## src/rtl/id_ex_register_pkg.sv

```systemverilog
// Shared types and constants for the ID/EX pipeline register: EX-stage control
// bundle, the XZR register index, the bubble value and A64 opcode encodings.
package id_ex_register_pkg;

  localparam int          REG_IDX_W = 5;
  localparam int          OPCODE_W  = 11;
  localparam int          ALU_OP_W  = 2;

  localparam logic [REG_IDX_W-1:0] XZR_IDX = 5'd31;

  localparam logic [OPCODE_W-1:0] OPC_LDUR = 11'b111_1100_0010;
  localparam logic [OPCODE_W-1:0] OPC_STUR = 11'b111_1100_0000;
  localparam logic [OPCODE_W-1:0] OPC_ADD  = 11'b100_0101_1000;
  localparam logic [OPCODE_W-1:0] OPC_SUB  = 11'b110_0101_1000;

  typedef struct packed {
    logic                reg_write;
    logic                mem_read;
    logic                mem_write;
    logic                mem_to_reg;
    logic                alu_src;
    logic                branch;
    logic [ALU_OP_W-1:0] alu_op;
  } ex_ctrl_t;

  localparam ex_ctrl_t EX_CTRL_BUBBLE = '0;

  // What the register does on the coming edge.
  typedef enum logic [1:0] {
    SEL_CAPTURE = 2'd0,
    SEL_HOLD    = 2'd1,
    SEL_BUBBLE  = 2'd2
  } ex_sel_e;

  // A non-valid decode slot must never carry live control into EX.
  function automatic ex_ctrl_t gate_ctrl(input logic valid, input ex_ctrl_t ctrl);
    return valid ? ctrl : EX_CTRL_BUBBLE;
  endfunction

endpackage

```

## src/rtl/id_ex_hazard_unit.sv

```systemverilog
// Combinational load-use detector: a load in EX whose destination is read by
// the instruction waiting in ID. Writes to XZR never create a dependency.
module id_ex_hazard_unit
  import id_ex_register_pkg::*;
(
  input  logic                 ex_valid_i,
  input  logic                 ex_mem_read_i,
  input  logic [REG_IDX_W-1:0] ex_rd_i,
  input  logic                 id_valid_i,
  input  logic [REG_IDX_W-1:0] id_rn_i,
  input  logic [REG_IDX_W-1:0] id_rm_i,
  output logic                 load_use_o
);

  logic ex_is_load;
  logic src_match;

  assign ex_is_load = ex_valid_i & ex_mem_read_i & (ex_rd_i != XZR_IDX);
  assign src_match  = (id_rn_i == ex_rd_i) | (id_rm_i == ex_rd_i);
  assign load_use_o = ex_is_load & id_valid_i & src_match;

endmodule

```

## src/rtl/id_ex_register.sv

```systemverilog
// ID/EX pipeline register with flush, downstream stall and load-use bubbling.
// Optional bubble counter is built only when IDEX_PERF_COUNT_EN is defined.
module id_ex_register
  import id_ex_register_pkg::*;
#(
  parameter int DATA_W = 64,
  parameter int PERF_W = 16
) (
  input  logic              clk,
  input  logic              rst_n,
  input  logic              in_valid,
  input  logic [1:0]        in_alu_op,
  input  logic [10:0]       in_opcode,
  input  logic [DATA_W-1:0] in_rd_data1,
  input  logic [DATA_W-1:0] in_rd_data2,
  input  logic [DATA_W-1:0] in_imm,
  input  logic [4:0]        in_rn,
  input  logic [4:0]        in_rm,
  input  logic [4:0]        in_rd,
  input  logic              in_reg_write,
  input  logic              in_mem_read,
  input  logic              in_mem_write,
  input  logic              in_mem_to_reg,
  input  logic              in_alu_src,
  input  logic              in_branch,
  input  logic              flush,
  input  logic              ex_stall,
  output logic              out_valid,
  output logic [1:0]        out_alu_op,
  output logic [10:0]       out_opcode,
  output logic [DATA_W-1:0] out_rd_data1,
  output logic [DATA_W-1:0] out_rd_data2,
  output logic [DATA_W-1:0] out_imm,
  output logic [4:0]        out_rn,
  output logic [4:0]        out_rm,
  output logic [4:0]        out_rd,
  output logic              out_reg_write,
  output logic              out_mem_read,
  output logic              out_mem_write,
  output logic              out_mem_to_reg,
  output logic              out_alu_src,
  output logic              out_branch,
  output logic              upstream_stall,
  output logic [PERF_W-1:0] bubble_count
);

  ex_ctrl_t            ctrl_in;
  ex_ctrl_t            ctrl_q,   ctrl_d;
  logic                valid_q,  valid_d;
  logic [10:0]         opcode_q, opcode_d;
  logic [DATA_W-1:0]   data1_q,  data1_d;
  logic [DATA_W-1:0]   data2_q,  data2_d;
  logic [DATA_W-1:0]   imm_q,    imm_d;
  logic [4:0]          rn_q,     rn_d;
  logic [4:0]          rm_q,     rm_d;
  logic [4:0]          rd_q,     rd_d;
  logic                load_use;
  ex_sel_e             sel;

  assign ctrl_in = '{
    reg_write:  in_reg_write,
    mem_read:   in_mem_read,
    mem_write:  in_mem_write,
    mem_to_reg: in_mem_to_reg,
    alu_src:    in_alu_src,
    branch:     in_branch,
    alu_op:     in_alu_op
  };

  id_ex_hazard_unit u_hazard (
    .ex_valid_i    (valid_q),
    .ex_mem_read_i (ctrl_q.mem_read),
    .ex_rd_i       (rd_q),
    .id_valid_i    (in_valid),
    .id_rn_i       (in_rn),
    .id_rm_i       (in_rm),
    .load_use_o    (load_use)
  );

  // Flush beats everything; a stalled EX must hold even across a hazard.
  always_comb begin
    if (flush)         sel = SEL_BUBBLE;
    else if (ex_stall) sel = SEL_HOLD;
    else if (load_use) sel = SEL_BUBBLE;
    else               sel = SEL_CAPTURE;
  end

  always_comb begin
    valid_d  = valid_q;
    ctrl_d   = ctrl_q;
    opcode_d = opcode_q;
    data1_d  = data1_q;
    data2_d  = data2_q;
    imm_d    = imm_q;
    rn_d     = rn_q;
    rm_d     = rm_q;
    rd_d     = rd_q;
    // Data fields of a bubble are don't-care, so they follow the input to
    // keep the datapath mux a plain enable.
    if (sel != SEL_HOLD) begin
      opcode_d = in_opcode;
      data1_d  = in_rd_data1;
      data2_d  = in_rd_data2;
      imm_d    = in_imm;
      rn_d     = in_rn;
      rm_d     = in_rm;
      rd_d     = in_rd;
    end
    unique case (sel)
      SEL_CAPTURE: begin
        valid_d = in_valid;
        ctrl_d  = gate_ctrl(in_valid, ctrl_in);
      end
      SEL_BUBBLE: begin
        valid_d = 1'b0;
        ctrl_d  = EX_CTRL_BUBBLE;
      end
      default: ;
    endcase
  end

  always_ff @(posedge clk or negedge rst_n) begin
    if (!rst_n) begin
      valid_q  <= 1'b0;
      ctrl_q   <= EX_CTRL_BUBBLE;
      opcode_q <= '0;
      data1_q  <= '0;
      data2_q  <= '0;
      imm_q    <= '0;
      rn_q     <= '0;
      rm_q     <= '0;
      rd_q     <= '0;
    end else begin
      valid_q  <= valid_d;
      ctrl_q   <= ctrl_d;
      opcode_q <= opcode_d;
      data1_q  <= data1_d;
      data2_q  <= data2_d;
      imm_q    <= imm_d;
      rn_q     <= rn_d;
      rm_q     <= rm_d;
      rd_q     <= rd_d;
    end
  end

  // Gated by rst_n so IF/ID is never frozen while the pipe is in reset.
  assign upstream_stall = rst_n & ~flush & (ex_stall | load_use);

  assign out_valid      = valid_q;
  assign out_alu_op     = ctrl_q.alu_op;
  assign out_opcode     = opcode_q;
  assign out_rd_data1   = data1_q;
  assign out_rd_data2   = data2_q;
  assign out_imm        = imm_q;
  assign out_rn         = rn_q;
  assign out_rm         = rm_q;
  assign out_rd         = rd_q;
  assign out_reg_write  = ctrl_q.reg_write;
  assign out_mem_read   = ctrl_q.mem_read;
  assign out_mem_write  = ctrl_q.mem_write;
  assign out_mem_to_reg = ctrl_q.mem_to_reg;
  assign out_alu_src    = ctrl_q.alu_src;
  assign out_branch     = ctrl_q.branch;

`ifdef IDEX_PERF_COUNT_EN
  logic              bubble_loaded;
  logic [PERF_W-1:0] bubble_cnt_q, bubble_cnt_d;

  assign bubble_loaded = (sel == SEL_BUBBLE);

  always_comb begin
    bubble_cnt_d = bubble_cnt_q;
    if (bubble_loaded && (bubble_cnt_q != {PERF_W{1'b1}}))
      bubble_cnt_d = bubble_cnt_q + PERF_W'(1);
  end

  always_ff @(posedge clk or negedge rst_n) begin
    if (!rst_n) bubble_cnt_q <= '0;
    else        bubble_cnt_q <= bubble_cnt_d;
  end

  assign bubble_count = bubble_cnt_q;
`else
  assign bubble_count = '0;
`endif

endmodule

```

## config.mk

```make
export PLATFORM = asap7
export DESIGN_NAME = id_ex_register
export DESIGN_NICKNAME = d
export VERILOG_FILES = /design/src/rtl/id_ex_register_pkg.sv /design/src/rtl/id_ex_hazard_unit.sv /design/src/rtl/id_ex_register.sv
export SDC_FILE = /design/constraint.sdc
export NUM_CORES = 1
export LEC_CHECK = 0
export BUFFER_PORTS_ARGS = -buffer_cell BUFx3_ASAP7_75t_R
export CAP_MARGIN = 0
export CORE_ASPECT_RATIO = 0.9
export CORE_MARGIN = 1
export CORE_UTILIZATION = 45
export CORNER = BC
export CTS_CLUSTER_SIZE = 20
export DETAILED_ROUTE_END_ITERATION = 16
export PLACE_DENSITY = 0.76
export SYNTH_ARGS = -nofsm -noshare
export SYNTH_HDL_FRONTEND = slang
export SYNTH_SLANG_ARGS = --single-unit
```

## constraint.sdc

```tcl
# times in ps, capacitances in fF
create_clock -name clk -period 210 [get_ports clk]
set_input_delay 31.5 -clock clk [delete_from_list [all_inputs] [get_ports clk]]
set_output_delay 31.5 -clock clk [all_outputs]
set_load 0.5 [all_outputs]
```

==> results of run 1 <==
==> power by group through the flow <==
stage | Sequential (uW) | Combinational [uW] | Clock, uW
after floorplan | 1500 | 413 | 0
after global placement | 1500 | 832 | 0
after detailed placement | 1500 | 835 | 0
after CTS | 1480 | 1020 | 1410
after global routing | 1490 | 1260 | 1470
final | 1480 | 1220 | 1420
==> layer usage <==
metal  up-vias  global-route usage [%]  share of wire, %  wire length, um
M1        5665                       -                 -                -
M2        8248                    29.2                26             1470
M3        1924                    28.1                50             2800
M4         376                    7.52                18             1020
M5          10                    4.58               6.2              350
M6           0                       0              0.23               13
M7           -                       0                 0                0
==> through the flow <==
stage / utilization [%] / hold slack (ps)
2_1_floorplan: - / 14.6
3_3_place_gp: 62.0 / 45.3
3_5_place_dp: 62.0 / 45.4
4_1_cts: 72.6 / -31.1
5_1_grt: 80.0 / -1.09
6_report: 80.0 / -1.50
==> what timing repair did <==
item,CTS,global route
pin swaps,7,2
hold endpoints to repair,366,209
endpoints found under the setup margin,1,1
hold buffers,366,317
==> cell usage after synthesis <==
cell type	number	area, um2
AND2x2	1	0.0875
AND3x1	219	19.2
AND4x1	1	0.102
AO21x1	218	19.1
AO221x1	1	0.146
AO32x1	9	1.05
AOI21x1	1	0.117
BUFx2	88	6.42
BUFx6f	1	0.146
DFFASRHQNx1	227	86.1
INVx1	230	10.1
NAND2x1	2	0.175
OR3x1	1	0.0875
OR5x1	2	0.233
TIEHIx1	1	0.0437
TIELOx1	1	0.0437
XNOR2x1	1	0.175
XNOR2x2	9	1.44
==> area by class of cell <==
class | count | share of cell area (%)
repair buffers | 1169 | 36.9
tie cells | 243 | 4.21
clock inverters | 2 | 0.0636
flip-flops and latches | 227 | 34.1
clock buffers | 45 | 2.72
multi-input cells | 465 | 16.6
well taps | 124 | 1.43
inverters | 230 | 4.00
==> kinds of logic (layout without fill, tap and decap cells) <==
group / after synthesis / count (layout)
and+or+nand+nor: 226 / 226
AOI/OAI and AO/OA: 229 / 229
other: 2 / 243
DFF: 227 / 227
buffers and inverters: 319 / 1446
xor gates and xnor gates: 10 / 10
==> final timing paths <==
| check | depth (start not counted) | endpoint | slack [ps] |
|---|---|---|---|
| hold reg to reg | 3 | out_alu_op[1] | 59 |
| hold / removal | 3 | out_rd_data1[44] | -1 |
| max in group asynchronous | 3 | out_rd_data1[42] | 144 |
| setup reg to reg | 6 | out_branch | 7 |
| setup / recovery | 5 | upstream_stall | -58 |
| min in group clk | 5 | out_rd_data1[27] | 5 |
==> tightest hold or removal path, delay by kind of cell <==
family	cells	cell delay, ps
buffers and inverters	3	53
==> summary.txt, run 1 <==
status: finished with violations
failing checks: negative hold slack, negative setup slack
worst vdd ir: 9.38 mV
Worst Setup SP: out_rd[3]
Final min period: 268 ps
Final Power: 4120 uW
post-layout instance area: 252 um2
antenna fix cells: 0
FILL cells: 1,102
mapped cell area: 145 um2
Cell Count, Final, Fillers Out: 2,505
worst-margin pin slew: 184 ps
Die Y: 19.0 um
Synth Instances: 1,013
hold_ws: -1.50 ps
XOR/XNOR share of the synthesized area: 1.12%
synthesized area per cell: 0.143 um2
r2r startpoint: out_rd[3]
worst setup margin: -57.7 ps
Final Hold Fails: 6
Total Nets Final: 2,593
crit-path max FO: 3
CTS tree: done
Skew-Pair Late Insertion Delay: 74 ps
Setup Fix Bufs, Post-CTS: 0
final setup fails: 1
Root Buffer: BUFx4
combinational share of power: 29.5%
DP Cell Count: 1,775
Yosys warning total: 1
Pins Over Slew Limit: 0
Max clock buf depth: 3
largest family of logic cells by synthesized area: compound AO/OA/AOI/OAI gates
Leakage: 0.126 uW
drt via density: 6.48
layout cell share with drive strength beyond 1: 51.6%
DRT iter0 DRCs: 399
H-tree depth: 1
sw power: 1160 uW
area of the multi-input gates: 41.9 um2
Pwr Density: 16,300 nW/um2
first-pass GRT wire length: 7.14 mm
Starting Density: 45.8%
TritonCTS buffer count: 26
Placement Cell Area: 195 um2
row count: 62
DRC: 0
drt total wl: 5.65 mm
Fmax achieved: 3740 MHz
cts repair resizes: 0
Worst path slowest cell: DFFASRHQNx1
register area share after synthesis: 59.5%
dpl hpwl: 3.10 mm
CP delay by family, top: flip-flops
area of the die: 397 um2
Clock Power Share: 34.5%
max incr delay on CP: 50 ps
Area Growth Syn to Fin: 74.5%
Final ANT Viol Nets: 0
pin count of the biggest net entering global routing: 76
CP Launch Type: register
number of max-cap violations: 0
register bit total from synthesis: 227
RD Place Congestion: 0.588
via count: 16,223
post-place setup slack: 19.1 ps
compound-cell area share of the yosys netlist: 14.1%
commonest non-fill, non-tap cells in the layout: BUFx2, BUFx3, INVx1
clock slew at reported path FFs: 14 ps
vias in the first global route: 13,385
P_int: 2960 uW
Clock Sink Count: 227
Adder-Cell Fraction of Synth Area: 0%
final worst-path cycle share: 127%
RSZ-0062 raised after global routing: true
data required time at the worst endpoint: 179 ps
Slew HR: 42.6%
total global routing overflow: 0
core area: 315 um2
Synth cell types: 18
Hold Path Class: primary input to asynchronous set/reset pin
Pre-antenna DRT Iters: 4
simple-gate share of the synthesized area: 13.7%
net switching fraction of the power: 28.2%
Routed WL per cell: 2.26 um
Ports: 475
I/O Buffers: 458
post-route setup TNS: -57.7 ps
CP endpoint kind: output port
Tot GR Track Use: 14.0%
register share of total power: 36.0%
worst path bufs/invs: 1
crit path kind: register to output port
clk_skew: 5.28 ps
die width: 20.9 um
Reg area: 86.1 um2
critical path, cell by cell: XNOR2x2, OR5x1, AO221x1, AOI21x1, BUFx3
Arr. time, crit path: 236 ps
most common cell after layout, fill and taps aside: BUFx2
Note: power is estimated with default switching activity, not from simulation.
==> run 2: changes to the inputs <==
--- a/config.mk
+++ b/config.mk
@@ -14,6 +14,7 @@
 export CTS_CLUSTER_SIZE = 20
 export DETAILED_ROUTE_END_ITERATION = 16
 export PLACE_DENSITY = 0.76
+export RECOVER_POWER = 100
 export SYNTH_ARGS = -nofsm -noshare
 export SYNTH_HDL_FRONTEND = slang
 export SYNTH_SLANG_ARGS = --single-unit
==> summary.txt, run 2 (synthesis gave the netlist of run 1 again) <==
status: finished with violations (unchanged)
failing checks: negative setup slack (was negative hold slack, negative setup slack)
Final Util: 79.9% (was 80.0%)
layout cell share with drive strength beyond 1: 51.6% (unchanged)
combinational share of power: 29.5% (about the same)
Hold Path Class: primary input to register (was primary input to asynchronous set/reset pin)
worst vdd ir: 9.38 mV (about the same)
worst-margin pin slew: 276 ps (was 184 ps)
RD Place Congestion: 0.588 (unchanged)
P_int: 2960 uW (about the same)
total global routing overflow: 0 (unchanged)
Arr. time, crit path: 236 ps (about the same)
I/O Buffers: 458 (unchanged)
Setup Fix Bufs, Post-CTS: 0 (unchanged)
Fmax achieved: 3740 MHz (about the same)
R2R Path End: out_branch (unchanged)
data required time at the worst endpoint: 179 ps (about the same)
Skew-Pair Late Insertion Delay: 74 ps (about the same)
dpl hpwl: 3.10 mm (unchanged)
Max clock buf depth: 3 (unchanged)
Routed WL per cell: 2.26 um (about the same)
Slew HR: 13.9% (was 42.6%)
DP Cell Count: 1,775 (unchanged)
Tot GR Track Use: 14.0% (unchanged)
Cell Count, Final, Fillers Out: 2,505 (unchanged)
post-route setup TNS: -57.7 ps (about the same)
commonest non-fill, non-tap cells in the layout: BUFx2, BUFx3, INVx1 (unchanged)
Final min period: 268 ps (about the same)
Clock Sink Count: 227 (unchanged)
CP endpoint kind: output port (unchanged)
first-pass GRT wire length: 7.14 mm (unchanged)
Worst R2R Setup Slack: 7 ps (about the same)
area of the die: 397 um2 (unchanged)
CP Launch Type: register (unchanged)
clock slew at reported path FFs: 14 ps (about the same)
Final Power: 4120 uW (about the same)
most common cell after layout, fill and taps aside: BUFx2 (unchanged)
core area: 315 um2 (unchanged)
Clock Power Share: 34.5% (about the same)
crit path kind: register to output port (unchanged)
die width: 20.9 um (unchanged)
hold path start: in_rd_data1[27]
H-tree depth: 1 (unchanged)
vias in the first global route: 13,385 (unchanged)
via count: 16,194 (was 16,223)
Starting Density: 45.8% (unchanged)
Root Buffer: BUFx4 (unchanged)
RSZ-0062 raised after global routing: true (unchanged)
final setup fails: 1 (unchanged)
sw power: 1160 uW (about the same)
Reg2Reg Depth: 6 (unchanged)
Pwr Density: 16,400 nW/um2 (was 16,300 nW/um2)
Ports: 475 (unchanged)
pin count of the biggest net entering global routing: 76 (unchanged)
worst setup margin: -57.7 ps (about the same)
Die Y: 19.0 um (unchanged)
Area Growth Syn to Fin: 74.3% (was 74.5%)
Final ANT Viol Nets: 0 (unchanged)
Final Hold Fails: 0 (was 6)
r2r startpoint: out_rd[3] (unchanged)
post-place setup slack: 19.1 ps (unchanged)
row count: 62 (unchanged)
DRT iter0 DRCs: 380 (was 399)
number of max-cap violations: 0 (unchanged)
antenna fix cells: 0 (unchanged)
register share of total power: 36.0% (about the same)
Pins Over Slew Limit: 0 (unchanged)
DRC: 0 (unchanged)
crit-path max FO: 3 (unchanged)
Leakage: 0.125 uW (was 0.126 uW)
CTS tree: done (unchanged)
drt total wl: 5.66 mm (was 5.65 mm)
Worst Hold Depth: 5
net switching fraction of the power: 28.2% (about the same)
drt via density: 6.46 (was 6.48)
FILL cells: 1,103 (was 1,102)
final worst-path cycle share: 127% (about the same)
Total Nets Final: 2,593 (unchanged)
Pre-antenna DRT Iters: 4 (unchanged)
clk_skew: 5.28 ps (about the same)
TritonCTS buffer count: 26 (unchanged)
WHS Endpoint: out_rd_data1[27]
[run 2: final cells by class]
type | count | area, um2 | area share, %
Clock buffer | 45 | 6.85 | 2.72
Sequential cell | 227 | 86.1 | 34.1
Multi-Input combinational cell | 465 | 41.9 | 16.6
Timing Repair Buffer | 1169 | 92.8 | 36.8
Inverter | 230 | 10.1 | 4.00
Clock inverter | 2 | 0.160 | 0.0636
Tap cell | 124 | 3.62 | 1.43
Tie cell | 243 | 10.6 | 4.22
[run 2: power groups by stage]
| stage | Combinational, uW | Sequential [uW] | Clock, uW |
|---|---|---|---|
| 2_1_floorplan | 413 | 1500 | 0 |
| 3_3_place_gp | 832 | 1500 | 0 |
| 3_5_place_dp | 835 | 1500 | 0 |
| 4_1_cts | 1020 | 1480 | 1410 |
| 5_1_grt | 1250 | 1490 | 1470 |
| 6_report | 1220 | 1490 | 1420 |
[run 2: timing repair]
item / CTS / global route
endpoints found under the hold margin: 366 / 209
gates resized for setup: 0 / 0
setup endpoints to repair: 1 / 1
hold buffers: 366 / 317
pin swaps: 7 / 2
[run 2: how the worst max path moves through the flow]
| stage | start | endpoint | depth (start not counted) |
|---|---|---|---|
| finish | out_rd[3] | upstream_stall | 5 |
| global route | out_rd[3] | upstream_stall | 5 |
| CTS | out_rd[3] | upstream_stall | 5 |
| detailed placement | out_rd[2] | upstream_stall | 5 |
| global placement | out_rd[2] | upstream_stall | 5 |
| floorplan | out_rd[2] | upstream_stall | 5 |
[run 2: metal layers]
metal / up-vias / GRT usage (%) / wire length (um)
M7: - / 0 / 0
M6: 0 / 0 / 5
M5: 4 / 4.58 / 354
M4: 374 / 7.52 / 1050
M3: 1983 / 28.1 / 2800
M2: 8168 / 29.2 / 1450
M1: 5665 / - / -
[run 2: through the flow]
step | hold WS [ps] | area [um2]
detailed placement | 45.4 | 195
global placement | 45.3 | 195
global route | 1.25 | 252
CTS | -31.1 | 229
floorplan | 14.6 | 155
finish | 5.15 | 252
[run 2: worst max-delay path, stage by stage (launching register included)]
cell         delay, ps
DFFASRHQNx1         50
XNOR2x2             28
OR5x1               33
AO221x1             27
AOI21x1             11
BUFx3               14
==> run 3: changes to the inputs <==
--- a/config.mk
+++ b/config.mk
@@ -15,6 +15,7 @@
 export DETAILED_ROUTE_END_ITERATION = 16
 export PLACE_DENSITY = 0.76
 export RECOVER_POWER = 100
+export SETUP_SLACK_MARGIN = 15.0
 export SYNTH_ARGS = -nofsm -noshare
 export SYNTH_HDL_FRONTEND = slang
 export SYNTH_SLANG_ARGS = --single-unit
==> summary.txt, run 3 (synthesis gave the netlist of run 1 again) <==
via count: 16,327 (was 16,194)
pin count of the biggest net entering global routing: 76 (unchanged)
Setup Fix Bufs, Post-CTS: 0 (unchanged)
Tot GR Track Use: 14.0% (unchanged)
Cell Count, Final, Fillers Out: 2,506 (was 2,505)
combinational share of power: 29.6% (was 29.5%)
Leakage: 0.125 uW (about the same)
M3 WL: 2.88 mm (was 2.80 mm)
CP endpoint kind: output port (unchanged)
area of the die: 397 um2 (unchanged)
Skew-Pair Late Insertion Delay: 72 ps (was 74 ps)
Final ANT Viol Nets: 0 (unchanged)
drt total wl: 5.73 mm (was 5.66 mm)
first-pass GRT wire length: 7.14 mm (unchanged)
Ports: 475 (unchanged)
antenna fix cells: 0 (unchanged)
RD Place Congestion: 0.588 (unchanged)
Fmax achieved: 3780 MHz (was 3740 MHz)
Total Nets Final: 2,594 (was 2,593)
Area Growth Syn to Fin: 74.4% (was 74.3%)
Final Hold Fails: 0 (unchanged)
Starting Density: 45.8% (unchanged)
cts repair resizes: 0 (unchanged)
CP Launch Type: register (unchanged)
worst-margin pin slew: 289 ps (was 276 ps)
die width: 20.9 um (unchanged)
data required time at the worst endpoint: 179 ps (about the same)
I/O Buffers: 458 (unchanged)
Clock Sink Count: 227 (unchanged)
DRT iter0 DRCs: 425 (was 380)
Worst R2R Setup Slack: 21 ps (was 7 ps)
hold_ws: 5.57 ps (was 5.15 ps)
TritonCTS buffer count: 26 (unchanged)
Max clock buf depth: 3 (unchanged)
M4 WL: 1.04 mm (was 1.05 mm)
total global routing overflow: 0 (unchanged)
Die Y: 19.0 um (unchanged)
Pins Over Slew Limit: 0 (unchanged)
layout cell share with drive strength beyond 1: 51.6% (about the same)
Root Buffer: BUFx4 (unchanged)
register share of total power: 36.0% (about the same)
row count: 62 (unchanged)
Final min period: 264 ps (was 268 ps)
Clock Power Share: 34.4% (was 34.5%)
vias in the first global route: 13,385 (unchanged)
net switching fraction of the power: 28.1% (was 28.2%)
Slew HR: 9.76% (was 13.9%)
worst setup margin: -54.3 ps (was -57.7 ps)
failing checks: negative setup slack (unchanged)
Pwr Density: 16,400 nW/um2 (about the same)
Arr. time, crit path: 233 ps (was 236 ps)
commonest non-fill, non-tap cells in the layout: BUFx2, BUFx3, INVx1 (unchanged)
CTS tree: done (unchanged)
clock slew at reported path FFs: 13 ps (was 14 ps)
P_int: 2960 uW (about the same)
status: finished with violations (unchanged)
RSZ-0062 raised after global routing: true (unchanged)
Routed WL per cell: 2.29 um (was 2.26 um)
wl on M2: 1.47 mm (was 1.45 mm)
most common cell after layout, fill and taps aside: BUFx2 (unchanged)
drt via density: 6.52 (was 6.46)
Final Util: 79.9% (about the same)
Hold Path Class: primary input to register (unchanged)
dpl hpwl: 3.10 mm (unchanged)
crit path kind: register to output port (unchanged)
H-tree depth: 1 (unchanged)
DP Cell Count: 1,775 (unchanged)
number of max-cap violations: 0 (unchanged)
sw power: 1160 uW (about the same)
final worst-path cycle share: 126% (was 127%)
Final Power: 4130 uW (was 4120 uW)
core area: 315 um2 (unchanged)
crit-path max FO: 3 (unchanged)
Pre-antenna DRT Iters: 4 (unchanged)
clk_skew: 4.04 ps (was 5.28 ps)
final setup fails: 1 (unchanged)
DRC: 0 (unchanged)
worst vdd ir: 9.76 mV (was 9.38 mV)
==> run 3: cell types whose count changed in the layout (fill, tap and decap cells not counted) <==
cell / delta
BUFx2: +1
==> run 3: area by class of cell <==
cell class | instances | area (um2)
Timing Repair Buffer | 1170 | 92.9
Clock inverter | 2 | 0.160
Inverter | 230 | 10.1
Multi-Input combinational cell | 465 | 41.9
Sequential cell | 227 | 86.1
Clock buffer | 45 | 6.85
Fill cell | 1095 | 63.3
Tap cell | 124 | 3.62
Tie cell | 243 | 10.6
==> run 3: power by group through the flow <==
stage          combinational (uW)  clock [uW]  sequential, uW
5_1_grt                      1260        1470            1490
3_5_place_dp                  835           0            1500
2_1_floorplan                 413           0            1500
4_1_cts                      1020        1410            1480
3_3_place_gp                  832           0            1500
6_report                     1220        1420            1490
==> run 3: final timing paths <==
check,startpoint,endpoint,cells past startpoint
worst min-delay path,in_imm[3],out_imm[3],5
worst max-delay path,out_rd[3],upstream_stall,5
worst max register to register,out_rd[4],out_valid,5
worst min register to register,out_alu_op[0],out_alu_op[0],2
min in group asynchronous,rst_n,out_rd_data2[32],4
max in group asynchronous,rst_n,out_imm[18],4
==> run 3: through the flow <==
step	instance area [um2]	setup TNS [ps]	worst slack [ps]
finish	252	-54.3	-54.3
global route	252	-61.4	-61.4
CTS	229	-56.8	-56.8
detailed placement	195	0	19.1
global placement	195	0	19.9
floorplan	155	0	27.9
==> run 3: repair_timing <==
action,4_1_cts,5_1_grt
setup endpoints to repair,1,3
hold buffers,366,318
pin swaps,7,2
hold endpoints to repair,366,209
==> run 3: worst max-delay path, stage by stage, from the launching register on <==
cell and delay, ps:
DFFASRHQNx1 49, XNOR2x2 28, OR5x1 32, AO221x1 27, AOI21x1 10, BUFx3 13
==> run 3: per-layer routing <==
metal | global-route usage (%) | vias up | share of wire, %
M3 | 28.1 | 1999 | 50
M5 | 4.58 | 2 | 5.9
M6 | 0 | 0 | 0.087
M1 | - | 5667 | -
M7 | 0 | - | 0
M2 | 29.2 | 8292 | 26
M4 | 7.52 | 367 | 18
